File: src/rtl/mac_dot_sequencer.sv
// ----------------------------------------------------------------------------
// mac_dot_sequencer
//
// Job-framed dot-product engine around a 4x4 unsigned multiply-accumulate
// datapath. A job is launched with start/len from IDLE. Then exactly len
// operand pairs are taken over a valid/ready channel. Their products pass
// through a one-stage product register into a wrapping accumulator. The final
// sum is offered on a valid/ready result channel.
//
// Ports
//   clk        clock, all state on rising edge
//   rst        asynchronous, active-high reset
//   start      job request, sampled only in IDLE
//   len        number of operand pairs in the job (sampled with start)
//   abort      synchronous abort; highest priority in every state
//   busy       high whenever the sequencer is not IDLE
//   op_valid   operand pair valid
//   op_ready   sequencer accepts an operand pair (RUN only)
//   op_a       4-bit unsigned multiplicand
//   op_b       4-bit unsigned multiplier
//   res_valid  result valid (DONE only)
//   res_ready  consumer accepts the result
//   result     dot-product sum, modulo 2^ACC_W
//   overflow   sticky flag: the job sum exceeded 2^ACC_W-1
// ----------------------------------------------------------------------------
module mac_dot_sequencer #(
    parameter int LEN_W = 4,
    parameter int ACC_W = 12
) (
    input  logic             clk,
    input  logic             rst,
    input  logic             start,
    input  logic [LEN_W-1:0] len,
    input  logic             abort,
    output logic             busy,
    input  logic             op_valid,
    output logic             op_ready,
    input  logic [3:0]       op_a,
    input  logic [3:0]       op_b,
    output logic             res_valid,
    input  logic             res_ready,
    output logic [ACC_W-1:0] result,
    output logic             overflow
);

    typedef enum logic [1:0] {
        IDLE  = 2'd0,
        RUN   = 2'd1,
        DRAIN = 2'd2,
        DONE  = 2'd3
    } state_t;

    state_t           state;
    state_t           state_nx;

    logic [ACC_W-1:0] acc;
    logic             ovf_q;
    logic [LEN_W-1:0] cnt;
    logic [7:0]       prod_q;
    logic             prod_v;

    logic             launch;
    logic             beat;
    logic             last_beat;
    logic [ACC_W:0]   sum;

    // Abort outranks both a job launch and a beat handshake in the same cycle.
    assign launch    = (state == IDLE) && start && !abort;
    assign beat      = op_valid && op_ready && !abort;
    assign last_beat = beat && (cnt == LEN_W'(1));

    // One extra bit catches the carry out of the wrapping accumulator.
    assign sum = {1'b0, acc} + (ACC_W+1)'(prod_q);

    // ------------------------------------------------------------------------
    // State register
    // ------------------------------------------------------------------------
    always_ff @(posedge clk or posedge rst) begin
        if (rst) begin
            state <= IDLE;
        end else begin
            state <= state_nx;
        end
    end

    // ------------------------------------------------------------------------
    // Next-state logic
    // ------------------------------------------------------------------------
    always_comb begin
        // NOTE: default assignment first so every path drives state_nx and no latch is inferred.
        state_nx = state;
        if (abort) begin
            state_nx = IDLE;
        end else begin
            case (state)
                IDLE:    if (start) state_nx = (len == '0) ? DONE : RUN;
                RUN:     if (last_beat) state_nx = DRAIN;
                // Stay until the last product has been folded into acc, so
                // result is final on the first DONE cycle.
                DRAIN:   if (!prod_v) state_nx = DONE;
                DONE:    if (res_ready) state_nx = IDLE;
                default: state_nx = IDLE;
            endcase
        end
    end

    // ------------------------------------------------------------------------
    // Output logic (Moore: depends on state only)
    // ------------------------------------------------------------------------
    always_comb begin
        busy      = (state != IDLE);
        op_ready  = (state == RUN);
        res_valid = (state == DONE);
    end

    assign result   = acc;
    assign overflow = ovf_q;

    // ------------------------------------------------------------------------
    // Datapath: product register, beat counter, accumulator
    // ------------------------------------------------------------------------
    // The accept of beat k and the accumulate of beat k-1 happen on the same
    // edge. This sustains one beat per cycle without bubbles.
    always_ff @(posedge clk or posedge rst) begin
        if (rst) begin
            acc    <= '0;
            ovf_q  <= 1'b0;
            cnt    <= '0;
            prod_q <= '0;
            prod_v <= 1'b0;
        end else if (abort && (state != IDLE)) begin
            acc    <= '0;
            ovf_q  <= 1'b0;
            cnt    <= '0;
            prod_v <= 1'b0;
        end else if (launch) begin
            acc    <= '0;
            ovf_q  <= 1'b0;
            cnt    <= len;
            prod_v <= 1'b0;
        end else begin
            // NOTE: non-blocking assignments, so every register here samples pre-edge values.
            prod_v <= beat;
            if (beat) begin
                prod_q <= {4'b0, op_a} * {4'b0, op_b};
                cnt    <= cnt - LEN_W'(1);
            end
            if (prod_v) begin
                acc   <= sum[ACC_W-1:0];
                ovf_q <= ovf_q | sum[ACC_W];
            end
        end
    end

endmodule

File: config.mk
export PLATFORM = ihp-sg13g2
export DESIGN_NAME = mac_dot_sequencer
export DESIGN_NICKNAME = d
export VERILOG_FILES = /design/src/rtl/mac_dot_sequencer.sv
export SDC_FILE = /design/constraint.sdc
export NUM_CORES = 1
export LEC_CHECK = 0
export ABC_AREA = 0
export BUFFER_PORTS_ARGS = -buffer_cell sg13g2_buf_2
export CORE_ASPECT_RATIO = 1.4
export CORE_UTILIZATION = 51
export DETAILED_ROUTE_END_ITERATION = 6
export GPL_TIMING_DRIVEN = 0
export PLACE_DENSITY = 0.73
export REMOVE_ABC_BUFFERS = 1
export SLEW_MARGIN = 40
export SYNTH_ARGS = -nofsm -noshare
export SYNTH_HDL_FRONTEND = slang
export SYNTH_SLANG_ARGS = --single-unit
File: constraint.sdc
create_clock -name clk -period 2.64 [get_ports clk]
set_input_delay 0.132 -clock clk [delete_from_list [all_inputs] [get_ports clk]]
set_output_delay 0.132 -clock clk [all_outputs]
set_load 0.1 [all_outputs]
Word level (Yosys, flattened, before mapping)
Index checks and enable logic that the tools add are counted.
{ "op_classes": {"n_addsub": 2, "mux": 18, "magnitude_cmp": 0, "reduce_logical": 14, "eq_ne": 8, "bitwise": 3, "n_shift": 0, "div_mod_pow": 0, "multipliers": 1} }
{ "ops": {"columns": ["op", "n"], "rows": [
  ["$mux W12", 3],
  ["$add A12 B8 Y13", 1],
  ["$mux W2", 6],
  ["$mux W4", 3],
  ["$mul A4 B4 Y8", 1],
  ["$pmux W2 S4", 1],
  ["$logic_and A1 B1 Y1", 6],
  ["$ne A3 B2 Y1 const B", 2],
  ["$ne A3 B3 Y1 const B", 2],
  ["$reduce_bool A3 Y1", 2],
  ["$mux W1", 5],
  ["$eq A2 B2 Y1 const B", 2],
  ["$eq A4 B1 Y1 const B", 1],
  ["$logic_not A4 Y1", 1],
  ["$reduce_and A4 Y1", 1],
  ["$sub A4 B1 Y4 const B", 1],
  ["$reduce_and A3 Y1", 1],
  ["$eq A2 B1 Y1 const B", 1],
  ["$logic_not A2 Y1", 1],
  ["$not A1 Y1", 2],
  ["$reduce_bool A2 Y1", 1],
  ["$logic_not A1 Y1", 1],
  ["$or A1 B1 Y1", 1]
]} }
{ "word_totals": {"latchBits": 0, "ramBits": 0, "wordCells": 52, "regBits": 28, "romBits": 0, "inputBits": 18, "memories": 0, "output_inout_bits": 16} }

Depth between registers and ports, before layout
Gate-level depths: netlist (run 1).
{ "depth": {"word_depth": 7, "ltp_mapped": 9, "mapped_depth_nobuf": 7} }

Least setup slack after synthesis (run 1)
No wires, ideal clock.
{ "synth_path": {"kind": "register to register", "startpoint": "register acc[1], in the netlist result[1]", "endpoint": "register ovf_q, in the netlist overflow", "t_required_ps": 2514, "setup_time_ps": 126, "period_less_slack_ps": 1688, "n_path_buf": 0, "path_stages_with_launch": 8, "slack_ps": 952, "arrival_time_ps": 1561, "cell_sequence": "dfrbpq_1 -> a22oi_1 -> or3_1 -> a221oi_1 -> nor4_2 -> o21ai_1 -> nand4_1 -> a21oi_1"} }
{ "synth_between": {"elab_chain_len": 5} }
{ "synth_lines": {"columns": ["element", "line_no", "text"], "rows": [
  ["from (decl)", "56", "logic [ACC_W-1:0] acc;"],
  ["from (signal assigned)", "149", "acc <= sum[ACC_W-1:0];"],
  ["$add A12 B8 Y13", "73", "assign sum = {1'b0, acc} + (ACC_W+1)'(prod_q);"],
  ["$or A1 B1 Y1", "150", "ovf_q <= ovf_q | sum[ACC_W];"],
  ["$mux W1", "148", "if (prod_v) begin"],
  ["$mux W1", "136", "end else if (launch) begin"],
  ["$mux W1", "131", "end else if (abort && (state != IDLE)) begin"],
  ["to (signal assigned)", "150", null],
  ["to (decl)", "57", "logic ovf_q;"]
]} }
Every way passes these cells. The select of a mux whose other input is x is not followed.
A chain may end at the register's enable or synchronous reset.

Worst setup path after layout (run 1)
{ "layout_path": {"startpoint": "register state[1]", "endpoint": "register acc[7], in the netlist result[7]"} }
{ "layout_between": {"elab_chain_len": 5, "elab_cells_between_ends": 8, "classes_between": "2 x mux; 6 x reduce/logical"} }
{ "layout_lines": {"columns": ["element", "line_no", "text"], "rows": [
  ["from (decl)", "53", "state_t state;"],
  ["from (signal assigned)", "82", "state <= state_nx;"],
  ["$logic_not A2 Y1", "68", "assign launch = (state == IDLE) && start && !abort;"],
  ["$logic_and A1 B1 Y1 (2 in series)", "68", null],
  ["$mux W12", "136", null],
  ["$mux W12", "131", null]
]} }
Parallel ways exist; a longest one is shown, timed or not.

==> results of run 1 <==
routing by layer:
metal   GRT usage [%]  vias up
Metal2           20.6     1013
Metal3           9.48       83
Metal5              0        -
Metal1              -     1231
Metal4              0        0
sequential cells by signal, summed over array words and instances, names as in the netlist:
signal,count
cnt,4
prod_q,8
overflow,1
state,2
result,12
prod_v,1
stage by stage:
step                cell area, um^2  cells  setup WS [ns]  hold WS, ns  total power, mW
floorplan                      4030    300          0.948        0.185             1.03
global placement               4330    333           1.09        0.280             1.12
detailed placement             4530    360          0.894        0.284             1.14
CTS                            4600    365          0.877        0.146             1.30
global route                   4600    365          0.728        0.148             1.36
finish                         4600    365          0.892        0.152             1.30
cells in the mapped netlist:
library cell     count  area share [%]
sg13g2_a21o_1       10             3.1
sg13g2_a21oi_1      26             5.7
sg13g2_a221oi_1      8             2.8
sg13g2_a22oi_1       5             1.3
sg13g2_and2_1       11             2.4
sg13g2_and3_1        1            0.31
sg13g2_and4_1        2            0.70
sg13g2_buf_1         9             1.6
sg13g2_buf_2         6             1.3
sg13g2_buf_4         1            0.35
sg13g2_dfrbpq_1     28              33
sg13g2_inv_1        19             2.5
sg13g2_mux2_1        6             2.6
sg13g2_nand2_1      31             5.4
sg13g2_nand2_2       1            0.26
sg13g2_nand2b_1      6             1.3
sg13g2_nand3_1      15             3.3
sg13g2_nand3b_1      9             2.7
sg13g2_nand4_1      10             2.6
sg13g2_nor2_1       31             5.4
sg13g2_nor2b_1       5             1.1
sg13g2_nor3_1       12             2.6
sg13g2_nor4_1        2            0.52
sg13g2_nor4_2        1            0.52
sg13g2_o21ai_1      29             6.3
sg13g2_or2_1         3            0.65
sg13g2_or2_2         1            0.26
sg13g2_or3_1         5             1.5
sg13g2_or3_2         1            0.35
sg13g2_or4_1         1            0.35
sg13g2_xnor2_1      13             4.5
sg13g2_xor2_1        8             2.8
worst paths after layout:
kind / start / to / slack, ns / cells after the start
max reg2reg: state[1]$_DFFE_PP0P_ / result[7]$_DFFE_PP0P_ / 0.89 / 8
min: len[1] / cnt[1]$_DFFE_PP0P_ / 0.15 / 3
min reg2reg: overflow$_DFFE_PP0P_ / overflow$_DFFE_PP0P_ / 0.29 / 2
max in group asynchronous: rst / prod_q[6]$_DFFE_PP0P_ / 1.91 / 4
max: state[1]$_DFFE_PP0P_ / result[7]$_DFFE_PP0P_ / 0.89 / 8
min in group asynchronous: rst / prod_q[0]$_DFFE_PP0P_ / 0.36 / 3
where the power goes:
part / internal (mW) / total (mW) / switching [mW]
logic: 0.135 / 0.390 / 0.255
registers: 0.683 / 0.748 / 0.0646
clock network: 0.0702 / 0.158 / 0.0872
critical path, stage by stage, from the launching register on:
cell and delay, ns:
sg13g2_dfrbpq_1 0.24, sg13g2_nor2_1 0.29, sg13g2_and2_1 0.25, sg13g2_mux2_1 0.17, sg13g2_buf_1 0.20, sg13g2_buf_1 0.20
sg13g2_nor3_1 0.08, sg13g2_nor3_1 0.12, sg13g2_nand3_1 0.09
cells by family after synthesis:
group	share of synthesized area (%)
AO/OA/AOI/OAI	19.1
AND/OR/NAND/NOR	32.3
flip-flops	32.9
buffers and inverters	5.71
XOR/XNOR	7.32
multiplexers	2.61
area by class of cell:
cell class              count  area [um^2]  area share, %
clock buffers               5         72.6           1.58
flip-flops and latches     28         1370           29.8
multi-input cells         253         2550           55.6
inverters                  19          103           2.25
repair buffers             60          495           10.8
==> qor.log, run 1 <==
qor: place.placement.io_buffers 33
qor: drt.wl_metal3 3070 um
qor: drt.post_route_wl 7920 um
qor: setup_path.critical_path_required 2.72 ns
qor: floorplanning.die_w 111 um
qor: clock_tree.clock_latency 0.19 ns
qor: drt.avgViaCountPerCell 6.38
qor: clock_tree.cts.sinks 28
qor: floorplanning.floorplan.die_area 15800 um^2
qor: drt.antenna_left 0
qor: power_and_ir_drop.p_per_area 282 nW/um^2
qor: synthesis.synth.yosys.warnings 1
qor: sta.max_clock_freq 572 MHz
qor: synthesis.synthesis.instances 316
qor: setup_path.critPathKind flip-flop to flip-flop
qor: place.gp_congestion 0.501
qor: sta.fanout_violations 0
qor: synthesis.netlist-cell-type-count 32
qor: setup_path.worstSetupStartpointType flip-flop
qor: cells_and_area.fin_util 59.4%
qor: sta.unrepaired_setup_endpoints_after_global_routing false
qor: clock_tree.cts-buffers-inserted 5
qor: clock_tree.path_clk_slew 0.05 ns
qor: sta.setup_tns 0 ns
qor: clock_tree.clockRootBuffer sg13g2_buf_4
qor: synthesis.syn_area 4160 um^2
qor: place.dp.final_hpwl 6290 um
qor: cells_and_area.final_layout_size_suffix_gt1_share 11.5%
qor: sta.report.final.slew_viol_count 0
qor: power_and_ir_drop.vdd_ir_drop_max 0.00156 V
qor: floorplanning.ports_placed_on_the_boundary 34
qor: drt.first_iter_violations 148
qor: cells_and_area.commonest_non_fill_non_tap_cell_in_the_layout sg13g2_buf_2
qor: drt.metal4_length 402 um
qor: clock_tree.tritoncts_clock_tree done
qor: drt.wirelength_metal2 4460 um
qor: sta.final_critical_path_share_of_the_clock_period 66.2%
qor: sta.finalCriticalPeriod 1.75 ns
qor: sta.skew 0.00544 ns
qor: floorplanning.placement_rows 27
qor: grt.grt_start_max_net_pins 9
qor: drt.routed_wire_length_per_instance 21.7 um
qor: sta.endpoints_failing_hold 0
qor: power_and_ir_drop.leakagePower 209 nW
qor: cells_and_area.num_antenna_cells 0
qor: cells_and_area.finalNetCount 385
qor: synthesis.synth-seq-cells 28
qor: synthesis.avgSynthCellArea 13.2 um^2
qor: cells_and_area.most-common-layout-cells 33 x sg13g2_buf_2, 31 x sg13g2_nor2_1, 31 x sg13g2_nand2_1, 29 x sg13g2_o21ai_1, 28 x sg13g2_dfrbpq_1
qor: setup_path.critical_path_end_type flip-flop
qor: drt.maxUsedRoutingLayer Metal4
qor: grt.globalRouteOverflowTotal 0
qor: clock_tree.cts.repair_timing.setup_buffer_count 0
qor: floorplanning.fp.coreArea 7740 um^2
qor: sta.tightest_slew 0.316 ns
qor: grt.grt_pass1_wl 13100 um
qor: floorplanning.well_tap_count 0
qor: min_path.hold_path_class input port to flip-flop
qor: setup_path.arrival 1.83 ns
qor: flow_run.cap_violations 0
qor: clock_tree.post_cts_resized 0
qor: outcome.run_status finished clean
qor: grt.grt.total_usage 7.14%
qor: sta.setup_viol 0
qor: drt.dr_total_vias 2327
qor: sta.worst_slew_margin_rel 87.4%
qor: drt.drc_errors 0
qor: cells_and_area.n_fill_cell 470
qor: synthesis.synth-seq-area-share 32.9%
qor: grt.grt_pass1_vias 2226
qor: clock_tree.cts.path.max_buffers 2
qor: grt.antenna_found_initial 0
qor: drt.drt-pass1-iter-count 4
qor: floorplanning.floorplan.die.height 142 um
qor: floorplanning.initial_utilization 53.8%
qor: clock_tree.cts_h_tree_lvls 2
qor: setup_path.crit_fanout 8
qor: cells_and_area.area.growth.synth_to_final 10.4%
qor: clock_tree.cts-hold-fix-buffers 0
Note: power is estimated with default switching activity, not from simulation.
==> run 2, diff against run 1 <==
==> constraint.sdc (replaced) <==
create_clock -name clk -period 1.65 [get_ports clk]
set_input_delay 0.0825 -clock clk [delete_from_list [all_inputs] [get_ports clk]]
set_output_delay 0.0825 -clock clk [all_outputs]
set_load 0.1 [all_outputs]
==> qor.log, run 2 (synthesized netlist as in run 1, its figures left out) <==
qor: drt.drc_errors 0 [unchanged]
qor: drt.avgViaCountPerCell 6.38 [about the same]
qor: setup_path.timing.critical_path.slowest_stage_cell sg13g2_dfrbpq_1
qor: cells_and_area.num_antenna_cells 0 [unchanged]
qor: floorplanning.floorplan.die_area 15800 um^2 [unchanged]
qor: clock_tree.clockRootBuffer sg13g2_buf_4
qor: clock_tree.cts.sinks 28 [unchanged]
qor: cells_and_area.area.growth.synth_to_final 11.0%
qor: power_and_ir_drop.p_per_area 450 nW/um^2 [+60%]
qor: clock_tree.clock_latency 0.20 ns [about the same]
qor: clock_tree.path_clk_slew 0.05 ns [about the same]
qor: grt.globalRouteOverflowTotal 0 [unchanged]
qor: setup_path.crit_fanout 8 [unchanged]
qor: sta.setup_viol 0 [unchanged]
qor: power_and_ir_drop.vdd_ir_drop_max 0.00325 V [+110%]
qor: outcome.run_status finished clean
qor: setup_path.critical_path_end_type flip-flop
qor: floorplanning.well_tap_count 0 [unchanged]
qor: grt.grt_util_metal3 9.50% [+0.023 points]
qor: drt.post_route_wl 8030 um [+1.4%]
qor: setup_path.critPathKind flip-flop to flip-flop
qor: drt.drt-pass1-iter-count 4 [unchanged]
qor: floorplanning.fp.coreArea 7740 um^2 [unchanged]
qor: cells_and_area.fin_util 59.7% [+0.30 points]
qor: floorplanning.die_w 111 um [unchanged]
qor: sta.worst_slew_margin_rel 87.7% [+0.34 points]
qor: floorplanning.placement_rows 27 [unchanged]
qor: drt.antenna_left 0 [unchanged]
qor: cells_and_area.most-common-layout-cells 36 x sg13g2_buf_2, 31 x sg13g2_nand2_1, 30 x sg13g2_nor2_1, 29 x sg13g2_o21ai_1, 28 x sg13g2_dfrbpq_1
qor: cells_and_area.commonest_non_fill_non_tap_cell_in_the_layout sg13g2_buf_2
qor: cells_and_area.finalNetCount 387 [+0.52%]
qor: min_path.hp-start len[1]
qor: flow_run.cap_violations 0 [unchanged]
qor: setup_path.worst_r2r_endpoint result[7]$_DFFE_PP0P_
qor: grt.grt_start_max_net_pins 9 [unchanged]
qor: sta.max_clock_freq 664 MHz [+16%]
qor: min_path.hold_path_class input port to flip-flop
qor: sta.endpoints_failing_hold 0 [unchanged]
qor: drt.first_iter_violations 197 [+33%]
qor: setup_path.critical_path_required 1.73 ns [-0.99 ns]
qor: sta.unrepaired_setup_endpoints_after_global_routing false
qor: grt.top_usage_layer Metal2
qor: setup_path.worst_path_largest_cell_delay 0.25 ns [-0.04 ns]
qor: floorplanning.floorplan.die.height 142 um [unchanged]
qor: setup_path.reg2reg_slack 0.14 ns [-0.75 ns]
qor: sta.skew 0.00647 ns [+0.00103 ns]
qor: clock_tree.cts_h_tree_lvls 2 [unchanged]
qor: cells_and_area.final_layout_size_suffix_gt1_share 12.5% [+1.0 points]
qor: clock_tree.cts.path.max_buffers 2 [unchanged]
qor: power_and_ir_drop.total_power 2.08 mW [+61%]
qor: clock_tree.cts-buffers-inserted 5 [unchanged]
qor: setup_path.worstRegToRegCells 8 [unchanged]
qor: min_path.hold-path-endpoint cnt[1]$_DFFE_PP0P_
qor: floorplanning.ports_placed_on_the_boundary 34 [unchanged]
qor: drt.routed_wire_length_per_instance 21.9 um [+0.81%]
qor: place.placement.io_buffers 33 [unchanged]
qor: cells_and_area.largest_register_ff_count 12 [unchanged]
qor: drt.dr_total_vias 2340 [+0.56%]
qor: grt.grt.total_usage 7.18% [+0.033 points]
qor: setup_path.critical_path.cell_chain nor2_2 > and2_1 > mux2_1 > buf_2 > buf_2 > nor3_1 > nor3_1 > nand3_1
qor: place.gp_congestion 0.501 [unchanged]
qor: setup_path.r2r_start state[1]$_DFFE_PP0P_
qor: setup_path.arrival 1.59 ns [-0.24 ns]
qor: clock_tree.cts-hold-fix-buffers 0 [unchanged]
qor: grt.grt_pass1_wl 13200 um [+0.49%]
qor: grt.gr-usage-metal4 0% [unchanged]
qor: grt.grt_use_metal2 20.7% [+0.12 points]
qor: sta.final_critical_path_share_of_the_clock_period 91.3% [+25 points]
qor: clock_tree.tritoncts_clock_tree done
qor: sta.report.final.slew_viol_count 0 [unchanged]
qor: sta.fanout_violations 0 [unchanged]
qor: floorplanning.initial_utilization 53.8% [unchanged]
qor: min_path.worst_hold_path.num_cells 3 [unchanged]
qor: sta.setup_tns 0 ns [unchanged]
qor: place.dp.final_hpwl 6290 um [unchanged]
qor: power_and_ir_drop.leakagePower 208 nW [-0.87%]
qor: sta.finalCriticalPeriod 1.51 ns [-0.241 ns]
qor: grt.grt_pass1_vias 2230 [+0.18%]
qor: sta.tightest_slew 0.308 ns [-0.00842 ns]
qor: grt.antenna_found_initial 0 [unchanged]
qor: setup_path.worstSetupStartpointType flip-flop
==> run 2: changes by cell type in the layout (fill, tap and decap cells not counted), sizes merged <==
cell and change:
buf +2
==> run 2: per-stage QoR <==
stage	hold WS (ns)	cells	worst slack, ns	instance area, um^2
after floorplan	0.135	300	-0.0419	4030
after global placement	0.280	333	0.0970	4330
after detailed placement	0.284	360	-0.0958	4530
after CTS	0.0962	365	0.0132	4600
after global routing	0.0984	367	0.0275	4620
final	0.100	367	0.144	4620
==> run 2: final cells by class <==
type / instances / area, um^2
Fill cell: 472 / 3120
Inverter: 19 / 103
Multi-Input combinational cell: 253 / 2560
Sequential cell: 28 / 1370
Timing Repair Buffer: 62 / 515
Clock buffer: 5 / 72.6
==> run 2: worst max path at each step <==
stage / slack [ns] / start / end
6_report: 0.14 / state[1]$_DFFE_PP0P_ / result[7]$_DFFE_PP0P_
5_1_grt: 0.03 / state[1]$_DFFE_PP0P_ / result[7]$_DFFE_PP0P_
4_1_cts: 0.01 / state[1]$_DFFE_PP0P_ / result[7]$_DFFE_PP0P_
3_5_place_dp: -0.1 / state[1]$_DFFE_PP0P_ / result[7]$_DFFE_PP0P_
3_3_place_gp: 0.1 / state[1]$_DFFE_PP0P_ / result[7]$_DFFE_PP0P_
2_1_floorplan: -0.04 / result[1]$_DFFE_PP0P_ / overflow$_DFFE_PP0P_
==> run 2: critical path, delay by kind of cell, from the launching register on <==
kind                   cells  cell delay [ns]
AND/OR/NAND/NOR            5             0.67
buffers and inverters      2             0.30
multiplexers               1             0.17
flip-flops                 1             0.25
==> run 2: repair_timing <==
action	CTS	global route
setup buffers	0	2
pin swaps	0	1
gates resized for setup	1	2
endpoints found under the setup margin	1	3
==> run 2: report_power, final <==
part	total (mW)	internal [mW]	switching (mW)
Combinational	0.628	0.219	0.409
Clock	0.253	0.112	0.141
Sequential	1.20	1.09	0.105
==> run 2: layer usage <==
metal / up-vias / wire length [um]
Metal1: 1236 / -
Metal2: 1030 / 4590
Metal3: 74 / 3090
Metal4: 0 / 352
Metal5: - / 0
==> run 3, diff against run 2 <==
--- a/config.mk
+++ b/config.mk
@@ -7,11 +7,13 @@
 export LEC_CHECK = 0
 export ABC_AREA = 0
 export BUFFER_PORTS_ARGS = -buffer_cell sg13g2_buf_2
+export CELL_PAD_IN_SITES_DETAIL_PLACEMENT = 1
+export CELL_PAD_IN_SITES_GLOBAL_PLACEMENT = 1
 export CORE_ASPECT_RATIO = 1.4
-export CORE_UTILIZATION = 51
+export CORE_UTILIZATION = 45
 export DETAILED_ROUTE_END_ITERATION = 6
 export GPL_TIMING_DRIVEN = 0
-export PLACE_DENSITY = 0.73
+export PLACE_DENSITY = 0.82
 export REMOVE_ABC_BUFFERS = 1
 export SLEW_MARGIN = 40
 export SYNTH_ARGS = -nofsm -noshare
==> constraint.sdc (replaced) <==
create_clock -name clk -period 1.6 [get_ports clk]
set_input_delay 0.08 -clock clk [delete_from_list [all_inputs] [get_ports clk]]
set_output_delay 0.08 -clock clk [all_outputs]
set_load 0.1 [all_outputs]
==> qor.log, run 3 (synthesized netlist as in run 1, its figures left out) <==
qor: sta.finalCriticalPeriod 1.47 ns [-0.0378 ns]
qor: clock_tree.tritoncts_clock_tree done
qor: drt.antenna_left 0 [unchanged]
qor: setup_path.worst-path-buf-inv 2 [unchanged]
qor: outcome.run_status finished clean
qor: grt.antenna_found_initial 0 [unchanged]
qor: clock_tree.cts.sinks 28 [unchanged]
qor: flow_run.cap_violations 0 [unchanged]
qor: cells_and_area.final_layout_size_suffix_gt1_share 12.8% [+0.23 points]
qor: setup_path.worstSetupStartpointType flip-flop
qor: drt.post_route_wl 9030 um [+12%]
qor: floorplanning.fp.coreArea 8840 um^2 [+14%]
qor: drt.dr_total_vias 2394 [+2.3%]
qor: drt.first_iter_violations 122 [-38%]
qor: setup_path.path_common_cell sg13g2_nor3_1
qor: place.placement.io_buffers 33 [unchanged]
qor: drt.metal4_length 190 um [-46%]
qor: cells_and_area.post-route-cell-area 4690 um^2 [+1.5%]
qor: setup_path.crit_fanout 8 [unchanged]
qor: sta.timing.hold.ws 0.0957 ns [-0.00438 ns]
qor: sta.final_critical_path_share_of_the_clock_period 91.8% [+0.49 points]
qor: grt.globalRouteOverflowTotal 0 [unchanged]
qor: drt.wirelength_metal2 5620 um [+22%]
qor: cells_and_area.largest_register_ff_count 12 [unchanged]
qor: clock_tree.clockRootBuffer sg13g2_buf_4
qor: grt.grt.total_usage 7.40% [+0.22 points]
qor: floorplanning.initial_utilization 47.1% [-6.7 points]
qor: clock_tree.clock_latency 0.19 ns [about the same]
qor: floorplanning.placement_rows 29 [+7.4%]
qor: sta.skew 0.00728 ns [+0.000813 ns]
qor: floorplanning.ports_placed_on_the_boundary 34 [unchanged]
qor: floorplanning.floorplan.die_area 17300 um^2 [+9.5%]
qor: setup_path.worstRegToRegCells 8 [unchanged]
qor: sta.endpoints_failing_hold 0 [unchanged]
qor: clock_tree.cts-hold-fix-buffers 0 [unchanged]
qor: grt.grt_start_max_net_pins 9 [unchanged]
qor: drt.wl_metal3 3220 um [+4.4%]
qor: drt.drt-pass1-iter-count 4 [unchanged]
qor: clock_tree.cts-buffers-inserted 5 [unchanged]
qor: setup_path.critical_path_depth 8 [unchanged]
qor: sta.setup_viol 0 [unchanged]
qor: setup_path.critPathTopFamily simple AND/OR/NAND/NOR gates
qor: min_path.worst_hold_path.num_cells 3 [unchanged]
qor: drt.routed_wire_length_per_instance 24.0 um [+9.7%]
qor: cells_and_area.finalNetCount 396 [+2.3%]
qor: drt.avgViaCountPerCell 6.37 [-0.14%]
qor: setup_path.arrival 1.54 ns [-0.05 ns]
qor: setup_path.critPathKind flip-flop to flip-flop
qor: power_and_ir_drop.vdd_ir_drop_max 0.00408 V [+25%]
qor: floorplanning.well_tap_count 0 [unchanged]
qor: clock_tree.path_clk_slew 0.05 ns [about the same]
qor: grt.grt_pass1_vias 2430 [+9.0%]
qor: floorplanning.floorplan.die.height 149 um [+4.9%]
qor: drt.drc_errors 0 [unchanged]
qor: sta.tightest_slew 0.248 ns [-0.0598 ns]
qor: cells_and_area.most-common-layout-cells 37 x sg13g2_buf_2, 34 x sg13g2_buf_1, 31 x sg13g2_nand2_1, 30 x sg13g2_nor2_1, 29 x sg13g2_o21ai_1
qor: power_and_ir_drop.p_per_area 462 nW/um^2 [+2.6%]
qor: setup_path.critical_path_required 1.67 ns [-0.06 ns]
qor: place.gp_congestion 0.475 [-5.1%]
qor: sta.worst_slew_margin_rel 90.1% [+2.4 points]
qor: cells_and_area.area.growth.synth_to_final 12.6%
qor: min_path.hold_path_class input port to flip-flop
qor: cells_and_area.num_antenna_cells 0 [unchanged]
qor: setup_path.critical_path.cell_chain nor2_2 > and2_2 > mux2_1 > buf_1 > buf_2 > nor3_1 > nor3_1 > nand3_1
qor: cells_and_area.commonest_non_fill_non_tap_cell_in_the_layout sg13g2_buf_2
qor: setup_path.critical_path_end_type flip-flop
qor: grt.gr-usage-metal4 0% [unchanged]
qor: place.dp.final_hpwl 7210 um [+15%]
qor: grt.grt_use_metal2 22.5% [+1.8 points]
qor: grt.top_usage_layer Metal2
qor: sta.max_clock_freq 681 MHz [+2.6%]
qor: power_and_ir_drop.total_power 2.17 mW [+4.2%]
qor: power_and_ir_drop.leakagePower 240 nW [+16%]
qor: sta.fanout_violations 0 [unchanged]
qor: clock_tree.cts_h_tree_lvls 2 [unchanged]
qor: sta.report.final.slew_viol_count 0 [unchanged]
qor: clock_tree.cts.path.max_buffers 2 [unchanged]
qor: setup_path.worst_path_largest_cell_delay 0.25 ns [about the same]
qor: setup_path.timing.critical_path.slowest_stage_cell sg13g2_dfrbpq_1
qor: floorplanning.die_w 116 um [+4.4%]
qor: sta.unrepaired_setup_endpoints_after_global_routing false
qor: grt.grt_pass1_wl 14900 um [+13%]
qor: place.post_dp_cell_area 4530 um^2 [+0.16%]
qor: grt.grt_util_metal3 9.09% [-0.42 points]
run 3: per-stage QoR:
step	TNS (ns)	utilization [%]	worst slack (ns)	instances
finish	0	53.1	0.131	376
global route	0	53.1	0.00885	376
CTS	0	52.2	0.000909	366
detailed placement	-0.279	51.3	-0.156	361
floorplan	-0.175	-	-0.0919	300
global placement	0	49.0	0.0216	333
run 3: tightest hold or removal path, cell delays in order:
cell	delay, ns
sg13g2_buf_2	0.06
sg13g2_a21oi_1	0.07
sg13g2_o21ai_1	0.05
run 3: final timing paths:
| path | to | from | slack (ns) |
|---|---|---|---|
| min in group asynchronous | result[6]$_DFFE_PP0P_ | rst | 0.32 |
| worst min-delay path | cnt[3]$_DFFE_PP0P_ | len[3] | 0.1 |
| worst max-delay path | result[7]$_DFFE_PP0P_ | state[1]$_DFFE_PP0P_ | 0.13 |
| worst max register to register | result[7]$_DFFE_PP0P_ | state[1]$_DFFE_PP0P_ | 0.13 |
| worst min register to register | overflow$_DFFE_PP0P_ | overflow$_DFFE_PP0P_ | 0.30 |
| max in group asynchronous | prod_q[6]$_DFFE_PP0P_ | rst | 0.96 |
run 3: cell type report:
type	count	area, um^2
Clock buffer	5	72.6
Sequential cell	28	1370
Multi-Input combinational cell	253	2560
Timing Repair Buffer	71	582
Fill cell	660	4150
Inverter	19	103
run 3: report_power, final:
part	internal, mW	switching (mW)
combinational	0.234	0.437
clock	0.116	0.140
sequential	1.13	0.112
total	1.48	0.689
run 3: layer usage:
| layer | share of wire [%] | vias up |
|---|---|---|
| Metal2 | 62 | 1109 |
| Metal5 | 0 | - |
| Metal1 | - | 1249 |
| Metal4 | 2.1 | 0 |
| Metal3 | 36 | 36 |
run 3: repair_timing:
| action | in CTS | in global routing |
|---|---|---|
| endpoints found under the setup margin | 2 | 5 |
| setup buffers | 0 | 10 |
| resized for setup | 2 | 2 |
| pin swaps | 0 | 4 |
